$ cat config.mk
export PLATFORM = asap7
export DESIGN_NAME = pad_scan_ctrl
export DESIGN_NICKNAME = d
export VERILOG_FILES = /design/src/rtl/pad_scan_pkg.sv /design/src/rtl/pad_debounce.sv /design/src/rtl/pad_scan_ctrl.sv
export SDC_FILE = /design/constraint.sdc
export NUM_CORES = 1
export LEC_CHECK = 0
export BUFFER_PORTS_ARGS = -buffer_cell BUFx2_ASAP7_75t_R
export CAP_MARGIN = 5
export CELL_PAD_IN_SITES_DETAIL_PLACEMENT = 1
export CELL_PAD_IN_SITES_GLOBAL_PLACEMENT = 2
export CORE_UTILIZATION = 37
export CORNER = TC
export CTS_CLUSTER_DIAMETER = 8
export DETAILED_ROUTE_END_ITERATION = 10
export PLACE_DENSITY = 0.81
export REMOVE_ABC_BUFFERS = 1
export SYNTH_ARGS = -nofsm -noshare
export SYNTH_HDL_FRONTEND = slang
export SYNTH_SLANG_ARGS = --single-unit
$ cat constraint.sdc
# times in ps, capacitances in fF
create_clock -name clk -period 250 [get_ports clk]
set_input_delay 50 -clock clk [delete_from_list [all_inputs] [get_ports clk]]
set_output_delay 50 -clock clk [all_outputs]
set_load 5 [all_outputs]
$ cat src/rtl/pad_scan_pkg.sv
// pad_scan_pkg: shared definitions for the pad scanner.
//   REG_IOA / REG_IOB : PSG register numbers that map to pad 0 / pad 1
//   PAD_IDLE          : byte seen when no key is pressed (active-low matrix)
//   rd_state_t        : read FSM state encoding
//   resp_byte()       : selects the byte returned for a register number
package pad_scan_pkg;

  localparam logic [3:0] REG_IOA  = 4'd14;
  localparam logic [3:0] REG_IOB  = 4'd15;
  localparam logic [7:0] PAD_IDLE = 8'hFF;

  typedef enum logic [1:0] {
    ST_IDLE = 2'd0,
    ST_SNAP = 2'd1,
    ST_RESP = 2'd2
  } rd_state_t;

  function automatic logic [7:0] resp_byte(input logic [3:0] reg_num,
                                           input logic [7:0] pad0,
                                           input logic [7:0] pad1);
    logic [7:0] b;
    b = PAD_IDLE;
    if (reg_num == REG_IOA) b = pad0;
    else if (reg_num == REG_IOB) b = pad1;
    return b;
  endfunction

endpackage

$ cat src/rtl/pad_debounce.sv
// pad_debounce: debounces one 8-bit active-low pad byte.
//   clk, reset : system clock, synchronous active-high reset
//   tick       : sample enable; the counter only advances on tick
//   raw        : raw pad byte (may change at any cycle)
//   stable     : debounced byte
//   changed    : one-cycle pulse, high in the first cycle stable shows a new value
module pad_debounce
  import pad_scan_pkg::*;
#(
  parameter int DEBOUNCE_N = 4
) (
  input  logic       clk,
  input  logic       reset,
  input  logic       tick,
  input  logic [7:0] raw,
  output logic [7:0] stable,
  output logic       changed
);

  localparam logic [3:0] CNT_MAX = 4'(DEBOUNCE_N - 1);

  logic [7:0] cand;
  logic [3:0] cnt;

  always_ff @(posedge clk) begin
    if (reset) begin
      cand    <= PAD_IDLE;
      cnt     <= 4'd0;
      stable  <= PAD_IDLE;
      changed <= 1'b0;
    end else begin
      changed <= 1'b0;
      // Any difference restarts the run, tick or not.
      if (raw != cand) begin
        cand <= raw;
        cnt  <= 4'd0;
      end else if (tick) begin
        // This tick either reaches CNT_MAX or holds there: commit the candidate.
        if (cnt >= CNT_MAX - 4'd1) begin
          cnt     <= CNT_MAX;
          stable  <= cand;
          changed <= (cand != stable);
        end else begin
          cnt <= cnt + 4'd1;
        end
      end
    end
  end

endmodule

$ cat src/rtl/pad_scan_ctrl.sv
// pad_scan_ctrl: two debounced pads exposed through PSG I/O registers.
//   clk, reset               : system clock, synchronous active-high reset
//   tick                     : debounce sample enable
//   pad0_raw, pad1_raw       : raw active-low pad bytes
//   sel_we, sel_din          : register-select write
//   rd_req                   : one-cycle read request of the selected register
//   rd_data, rd_valid        : response (rd_data is 8'hFF outside rd_valid)
//   pad0_stable, pad1_stable : debounced pad bytes
//   pad_changed              : per-pad one-cycle update pulse
module pad_scan_ctrl
  import pad_scan_pkg::*;
#(
  parameter int DEBOUNCE_N = 4
) (
  input  logic       clk,
  input  logic       reset,
  input  logic       tick,
  input  logic [7:0] pad0_raw,
  input  logic [7:0] pad1_raw,
  input  logic       sel_we,
  input  logic [3:0] sel_din,
  input  logic       rd_req,
  output logic [7:0] rd_data,
  output logic       rd_valid,
  output logic [7:0] pad0_stable,
  output logic [7:0] pad1_stable,
  output logic [1:0] pad_changed
);

  logic [3:0] sel;
  logic [3:0] sel_cap;
  logic       pending;
  rd_state_t  state;

  pad_debounce #(.DEBOUNCE_N(DEBOUNCE_N)) u_pad0 (
    .clk     (clk),
    .reset   (reset),
    .tick    (tick),
    .raw     (pad0_raw),
    .stable  (pad0_stable),
    .changed (pad_changed[0])
  );

  pad_debounce #(.DEBOUNCE_N(DEBOUNCE_N)) u_pad1 (
    .clk     (clk),
    .reset   (reset),
    .tick    (tick),
    .raw     (pad1_raw),
    .stable  (pad1_stable),
    .changed (pad_changed[1])
  );

  always_ff @(posedge clk) begin
    if (reset) begin
      sel      <= 4'd0;
      sel_cap  <= 4'd0;
      pending  <= 1'b0;
      state    <= ST_IDLE;
      rd_valid <= 1'b0;
      rd_data  <= PAD_IDLE;
    end else begin
      // sel_cap is sampled from the old sel, so a same-cycle write is not seen.
      if (sel_we) sel <= sel_din;
      rd_valid <= 1'b0;
      rd_data  <= PAD_IDLE;
      case (state)
        ST_IDLE: begin
          if (rd_req) begin
            sel_cap <= sel;
            state   <= ST_SNAP;
          end
        end
        ST_SNAP: begin
          // Byte is frozen here; a stable update on this edge is not seen.
          rd_valid <= 1'b1;
          rd_data  <= resp_byte(sel_cap, pad0_stable, pad1_stable);
          state    <= ST_RESP;
          if (rd_req) pending <= 1'b1;
        end
        ST_RESP: begin
          // A request arriving now with nothing pending is taken directly.
          if (pending || rd_req) begin
            pending <= 1'b0;
            sel_cap <= sel;
            state   <= ST_SNAP;
          end else begin
            state <= ST_IDLE;
          end
        end
        default: state <= ST_IDLE;
      endcase
    end
  end

endmodule

==> flow_summary.ini, run 1 <==
[pwr]
vdd_drop_max_uv = 4890
p_per_area_mw_per_mm2 = 12000
p_leak_nw = 42.9
p_total_w = 0.000583

[yosys]
async_flop_share_pct = 0
netlist_area_um2 = 40.1
syn_inst = 285
synth_ff_type = DFFHQNx1
ys_types = 29
yosysMostFrequentCell = DFFHQNx1
synthTopCellsByCount = DFFHQNx1 (58), INVx1 (48), NAND2x1 (18)
ys_ff_latch = 58
synth-seq-area-share_pct = 42.2
synth_area_leader_cell = DFFHQNx1
syn_area_per_cell_um2 = 0.141
yosys_warnings = 1
synth.area.top_cells = DFFHQNx1 (42%), XOR2x2 (6.4%), INVx1 (5.2%)
netlist.area_leader.share_pct = 42.2

[global_routing]
grt_max_degree = 37
gr-total-overflow = 0
grt_usage_pct = 6.49
grt_pass1_vias = 2588
grt_pass1_wl_um = 1250

[timing]
worst_slew_pin_slew_ps = 102
setup_tns_ps = 0
period_share_pct = 95.3
setup_viol = 0
final-hold-violation-count = 0
timing.fmax_mhz = 4200
rsz0062_at_grt = no
slew_headroom_pct = 68.1
skew_ps = 7.43
period_minus_slack_ps = 238
drv_slew = 0
hold_slack_ps = 10.4

[cts]
cts_buffers = 9
clock_latency_ps = 64
clock-sinks = 58
path_clk_slew_ps = 31
clock_path_buffers = 2
ctsHoldBuffers = 0
cts_tree = built
cts_max_level = 3
cts_root_buffer = BUFx2

[setup_path]
criticalPathCategory = flop to flop
cp_top_family = simple AND/OR/NAND/NOR gates
crit_buf_inv = 1
cp_data_arrival_time_ps = 286
path_common_cell = OR4x1
crit_chain = XNOR2x2 -> OR4x1 -> OR4x1 -> BUFx6f -> AOI21x1
worst_path_largest_cell_delay_ps = 67
cp_max_fo = 8
cp-start-kind = flop
worstPathRequired_ps = 297
slowest_stage = DFFHQNx1
endpoint_kind = flop

[route]
wl_um = 780
vias = 2644
viasPerCell = 6.11
ant_nets = 0
drt_iter0_markers = 115
wire_per_inst_um = 1.80
drc = 0
firstDrtPassIters = 4

[place]
dp.cells = 415
dp_hpwl_um = 594
gp_congestion = 0.508
io_buffers = 51

[layout]
stdcell_count = 433
fin_util_pct = 45.6
area_growth_pct = 21.1
nNetsFinal = 377
fillers = 691
drive_gt1_share_pct = 45.7
antennaDiodeCount = 0

[status]
outcome = complete, no violations

[worst_hold_path]
hp-class = input port to flop

[flow_run]
maxCapViolCount = 0

[floorplanning]
die_h_um = 12.4
start_util_pct = 37.7
dieArea_um2 = 154
die-width_um = 12.4
rows = 38
core_um2 = 106
io_pins = 52
-- per-stage QoR --
| step | setup slack, ps | instance area (µm²) |
|---|---|---|
| 2_1_floorplan | -12.0 | 38.8 |
| 5_1_grt | 3.46 | 48.5 |
| 6_report | 11.7 | 48.5 |
| 3_3_place_gp | 4.92 | 46.3 |
| 3_5_place_dp | 1.02 | 46.3 |
| 4_1_cts | 4.23 | 48.2 |
-- worst register-to-register path, delay by kind of cell, from the launching register on --
family	cells	stage delay, ps
simple gates	2	79
flops	1	67
xor+xnor	1	39
buf+inv	1	26
compound gates	1	13
-- final cells by class --
type | count | area (µm²) | share of cell area [%]
Inverter | 48 | 2.10 | 4.33
Clock buffer | 14 | 1.69 | 3.48
Timing Repair Buffer | 70 | 5.50 | 11.3
Multi-Input combinational cell | 165 | 20.0 | 41.2
Sequential cell | 58 | 16.9 | 34.8
Clock inverter | 2 | 0.146 | 0.300
Tap cell | 76 | 2.22 | 4.57
-- kinds of logic after synthesis --
logic type | count (synthesis) | share of synthesized area (%)
DFF | 58 | 42.2
xor gates and xnor gates | 40 | 16.4
buffers and inverters | 62 | 8.44
AOI/OAI and AO/OA | 39 | 11.9
and+or+nand+nor | 86 | 21.1
-- flip-flops by register name (all words and copies together), names as in the netlist --
name,cells
u_pad1.cnt,2
u_pad0.cnt,2
state,2
u_pad0.changed,1
u_pad1.cand,8
u_pad0.stable,8
pending,1
u_pad1.changed,1
u_pad0.cand,8
rd_data,8
sel_cap,4
u_pad1.stable,8
rd_valid,1
sel,4
-- layer usage --
layer	GRT usage (%)	wire length, µm	vias up
M7	0	0	-
M6	0	0	0
M5	2.37	26	0
M4	2.97	80	29
M3	11.1	341	129
M2	15.7	332	1428
M1	-	-	1058
-- worst paths after layout --
kind / startpoint / endpoint / slack, ps / cells past startpoint
setup / recovery: u_pad0.cand[1]$_SDFFE_PP1P_ / u_pad0.stable[3]$_SDFFE_PP1P_ / 12 / 5
hold / removal: pad1_raw[2] / u_pad1.cand[2]$_SDFFE_PP1P_ / 10 / 2
setup reg to reg: u_pad0.cand[1]$_SDFFE_PP1P_ / u_pad0.stable[3]$_SDFFE_PP1P_ / 12 / 5
hold reg to reg: u_pad1.cnt[0]$_SDFFE_PP0P_ / u_pad1.cnt[0]$_SDFFE_PP0P_ / 66 / 1
-- layout by cell type (no fill, tap or decap), types with 4 or more instances in the layout --
cell       n
BUFx2     61
DFFHQNx1  58
INVx1     48
NAND2x1   18
OR2x2     17
BUFx3     17
XOR2x2    16
XNOR2x1   12
XNOR2x2   12
AND5x1    10
OR5x1      9
OA21x2     9
AND2x2     9
OA211x2    8
AO221x1    8
AOI21x1    8
NOR2x1     5
AND4x1     4
OR4x1      4
-- report_power, final --
part | switching (W) | internal [W] | total (W)
clock network | 0.000106 | 0.000123 | 0.000229
logic | 0.0000295 | 0.0000383 | 0.0000679
registers | 0.00000718 | 0.000278 | 0.000286
total | 0.000143 | 0.000440 | 0.000583
-- timing repair --
item | CTS | global route
setup buffers | 0 | 2
setup endpoints to repair | 0 | 8
resized for setup | 0 | 4
Power figures use the tool's default switching activity.
==> run 2: changes to the inputs <==
CORE_MARGIN = 2.5   (was default)
==> run 2 against run 1 <==
Compared with the run above:
- core utilization is 0.64 points higher
- maximum frequency decreased by 1.8%
- register-to-register slack got worse by 4 ps
- final cell count down 0.69%
- sequential power about the same
- non-clock buffer count stayed put
- clock power decreased by 22%
- design area fell by 1.3%
- largest power group unchanged
- highest routed layer unchanged
==> flow_summary.ini, run 2 (same netlist as run 1, synthesis figures left out) <==
[status]
outcome = complete, no violations

[place]
gp_congestion = 0.522
io_buffers = 51
dpl_worst_slack_ps = -4.84
dp_hpwl_um = 668

[floorplanning]
die_h_um = 15.4
start_util_pct = 38.7
core_um2 = 104
dieArea_um2 = 237
io_pins = 52
die-width_um = 15.4
rows = 37

[timing]
worst_slew_pin_slew_ps = 102
skew_ps = 5.08
drv_slew = 0
rsz0062_at_grt = no
timing.fmax_mhz = 4120
period_minus_slack_ps = 243
slew_headroom_pct = 68.2
setup_viol = 0
setup_tns_ps = 0
period_share_pct = 97.0
setup_slack_ps = 7.45
final-hold-violation-count = 0

[setup_path]
cp_data_arrival_time_ps = 302
regToRegSetupSlack_ps = 7
criticalPathCategory = flop to flop
cp_max_fo = 11
r2r-start = u_pad0.cand[7]$_SDFFE_PP1P_
cp-start-kind = flop
endpoint_kind = flop
worstSetupStartpoint = u_pad0.cand[7]$_SDFFE_PP1P_
worstPathRequired_ps = 309

[route]
ant_nets = 0
drc = 0
drt_iter0_markers = 45
firstDrtPassIters = 3
viasPerCell = 6.05
vias = 2603
wire_per_inst_um = 1.97
wl_um = 849

[cts]
cts_max_level = 3
path_clk_slew_ps = 29
clock-sinks = 58
clock_path_buffers = 2
cts_tree = built
cts_root_buffer = BUFx2
cts_buffers = 9
clock_latency_ps = 62

[flow_run]
maxCapViolCount = 0

[pwr]
vdd_drop_max_uv = 3610
p_per_area_mw_per_mm2 = 11100
p_leak_nw = 41.9

[layout]
fillers = 675
seqCellArea_um2 = 16.9
drive_gt1_share_pct = 45.2
nNetsFinal = 377
antennaDiodeCount = 0
mostFrequentLayoutCell = BUFx2
fin_util_pct = 46.3
multi_input_area_um2 = 20.0
final_cell_mix = BUFx2 (61), DFFHQNx1 (58), INVx1 (48)
area_growth_pct = 19.5

[global_routing]
grt_usage_pct = 4.39
grt_max_degree = 37
gr-total-overflow = 0
grt_pass1_wl_um = 1320
grt_pass1_vias = 2550

[worst_hold_path]
hp-class = input port to flop
hold_start = pad1_raw[1]
==> run 2: routing by layer <==
layer	up-vias	global-route usage (%)	part of all wire [%]	wire length [µm]
M1	1057	-	-	-
M2	1398	10.1	44	371
M3	117	6.79	40	342
M4	31	2.80	11	93
M5	0	2.19	4.9	42
M6	0	0	0	0
M7	-	0	0	0
==> run 2: layout make-up <==
class                           instances  area share, %
Sequential cell                        58           35.3
Clock buffer                           14           2.68
Timing Repair Buffer                   70           11.3
Multi-Input combinational cell        165           41.6
Tap cell                               74           4.50
Clock inverter                          1          0.152
Inverter                               48           4.38
==> run 2: where the power goes <==
group          switching, W  internal, W
registers        0.00000702     0.000279
logic             0.0000294    0.0000380
clock network     0.0000985    0.0000796
total              0.000135     0.000396
==> run 2: worst max-delay path: stages, from the launching register on <==
cell and delay [ps]:
DFFHQNx1 73, XOR2x2 44, AND4x1 59, AND5x1 52
AOI21x1 11
==> run 2: timing repair <==
action                     4_1_cts  5_1_grt
hold endpoints to repair         0        0
setup endpoints to repair        0       14
resized for setup                0        3
hold buffers                     0        0
setup buffers                    0        1
==> run 2: final timing paths <==
kind                              endpoint  cells after the start
max          u_pad0.stable[7]$_SDFFE_PP1P_                      4
min            u_pad1.cand[1]$_SDFFE_PP1P_                      2
max reg2reg  u_pad0.stable[7]$_SDFFE_PP1P_                      4
min reg2reg     u_pad1.cnt[0]$_SDFFE_PP0P_                      1
==> run 2: per-stage QoR <==
stage	hold slack, ps	total power (W)	instances	cell area [µm²]
after detailed placement	64.0	0.000364	414	46.3
after global routing	3.15	0.000549	430	47.9
after global placement	63.1	0.000364	414	46.3
after CTS	7.30	0.000534	429	47.7
after floorplan	47.3	0.000341	271	38.8
final	10.7	0.000531	430	47.9
==> run 3: changes to the inputs <==
PLACE_DENSITY = default   (was 0.81)
PLACE_DENSITY_LB_ADDON = 0.15   (was default)
==> run 3 against run 2 <==
Compared with the run above:
- clock-buffer cell count is the same
- clock power grew 21%
- worst setup slack lost 3.5 ps
- hold slack lost 0.17 ps
- critical path depth grew 1
- clock skew grew 1.1 ps
- total power grew 7.1%
- core utilization grew 0.30 points
- flip-flop and latch count is the same
- sequential share of layout area shrank 0.22 points
- combinational power is essentially flat
- largest power group unchanged
- highest routed layer unchanged
==> flow_summary.ini, run 3 (same netlist as run 1, synthesis figures left out) <==
[status]
outcome = complete, no violations

[setup_path]
path_common_cell = OR4x1
worst_path_largest_cell_delay_ps = 69
r2r-start = u_pad0.cand[1]$_SDFFE_PP1P_
cp_top_family = simple AND/OR/NAND/NOR gates
cp_data_arrival_time_ps = 293
crit_buf_inv = 1
criticalPathCategory = flop to flop
rr_endpoint = u_pad0.stable[1]$_SDFFE_PP1P_
worstPathRequired_ps = 297
cp-start-kind = flop
worst_r2r_path_depth = 5
cp_max_fo = 8
crit_chain = XNOR2x2 -> OR4x1 -> OR4x1 -> BUFx6f -> AOI21x1
cp-endpoint = u_pad0.stable[1]$_SDFFE_PP1P_
worstSetupStartpoint = u_pad0.cand[1]$_SDFFE_PP1P_
worst-path-stages = 5
regToRegSetupSlack_ps = 4
slowest_stage = DFFHQNx1
endpoint_kind = flop

[route]
drt_iter0_markers = 48
ant_nets = 0
viasPerCell = 5.99
vias = 2589
wire_per_inst_um = 1.94
wl_um = 838
firstDrtPassIters = 4
drc = 0

[cts]
cts_tree = built
cts_root_buffer = BUFx2
cts_max_level = 3
clock-sinks = 58
path_clk_slew_ps = 34
clock_path_buffers = 2
ctsHoldBuffers = 0
post-cts-setup-buffers = 0
cts_resized = 0
clock_latency_ps = 62
cts_buffers = 9

[global_routing]
m4_usage_pct = 2.33
m3_usage_pct = 6.34
grt_usage_pct = 4.26
grt_pass1_vias = 2593
gr-total-overflow = 0
grt_use_m2_pct = 10.2
grt_max_degree = 37
grt_pass1_wl_um = 1300
grt_busiest_layer = M2

[pwr]
p_per_area_mw_per_mm2 = 11800
p_leak_nw = 42.6
vdd_drop_max_uv = 3640
p_total_w = 0.000569

[floorplanning]
die-width_um = 15.4
core_um2 = 104
dieArea_um2 = 237
die_h_um = 15.4
io_pins = 52
start_util_pct = 38.7
rows = 37

[timing]
slew_headroom_pct = 69.3
worst_slew_pin_slew_ps = 98.2
hold_slack_ps = 10.5
skew_ps = 6.23
period_minus_slack_ps = 246
drv_slew = 0
rsz0062_at_grt = yes
final-hold-violation-count = 0
setup_viol = 0
timing.fmax_mhz = 4060
period_share_pct = 98.4

[place]
dp_hpwl_um = 670
io_buffers = 51
placed_area_um2 = 46.3
gp_congestion = 0.522

[layout]
stdcell_area_um2 = 48.2
final_cell_mix = BUFx2 (60), DFFHQNx1 (58), INVx1 (48)
nNetsFinal = 378
mostFrequentLayoutCell = BUFx2
area_growth_pct = 20.3
drive_gt1_share_pct = 44.7
antennaDiodeCount = 0

[flow_run]
maxCapViolCount = 0

[worst_hold_path]
hp-class = input port to flop
==> run 3: cell count changes in the layout (fill, tap and decap cells not counted), sizes merged <==
| cell | change |
|---|---|
| INV | +1 |
| BUF | +1 |
==> run 3: power breakdown <==
part	switching, W	leakage, nW	internal (W)
Combinational	0.0000291	27.8	0.0000381
Sequential	0.00000709	12.7	0.000279
Clock	0.000103	2.13	0.000113
==> run 3: worst min path at each step <==
| stage | from | endpoint | slack, ps | cells past startpoint |
|---|---|---|---|---|
| 6_report | pad0_raw[2] | u_pad0.cand[2]$_SDFFE_PP1P_ | 10 | 2 |
| 5_1_grt | pad0_raw[2] | u_pad0.cand[2]$_SDFFE_PP1P_ | 4 | 2 |
| 4_1_cts | pad0_raw[2] | u_pad0.cand[2]$_SDFFE_PP1P_ | 8 | 2 |
| 3_5_place_dp | u_pad1.cnt[0]$_SDFFE_PP0P_ | u_pad1.cnt[0]$_SDFFE_PP0P_ | 64 | 1 |
| 3_3_place_gp | u_pad1.cnt[0]$_SDFFE_PP0P_ | u_pad1.cnt[0]$_SDFFE_PP0P_ | 64 | 1 |
| 2_1_floorplan | reset | pending$_SDFFE_PP0P_ | 47 | 1 |
==> run 3: through the flow <==
stage / setup slack, ps / util, % / setup TNS, ps / std cells
floorplan: -12.0 / - / -96.2 / 271
global placement: 4.73 / 44.7 / 0 / 414
detailed placement: 0.981 / 44.7 / 0 / 414
CTS: 2.90 / 46.4 / 0 / 430
global route: -2.95 / 46.6 / -14.6 / 432
finish: 3.94 / 46.6 / 0 / 432
==> run 3: area by class of cell <==
class / instances / area [µm²]
fillers: 695 / 55.3
multi-input cells: 165 / 19.8
flip-flops and latches: 58 / 16.9
repair buffers: 71 / 5.53
well taps: 74 / 2.16
inverters: 48 / 2.10
clock buffers: 14 / 1.59
clock inverters: 2 / 0.146
==> run 3: worst register-to-register path, stage by stage (launching register included) <==
cell      delay, ps
DFFHQNx1         69
XNOR2x2          40
OR4x1            37
OR4x1            43
BUFx6f           26
AOI21x1          16
==> run 3: metal layers <==
layer,wire (µm),up-vias
M1,-,1065
M2,397,1396
M3,315,98
M4,76,30
M5,49,0
M6,0,0
M7,0,-
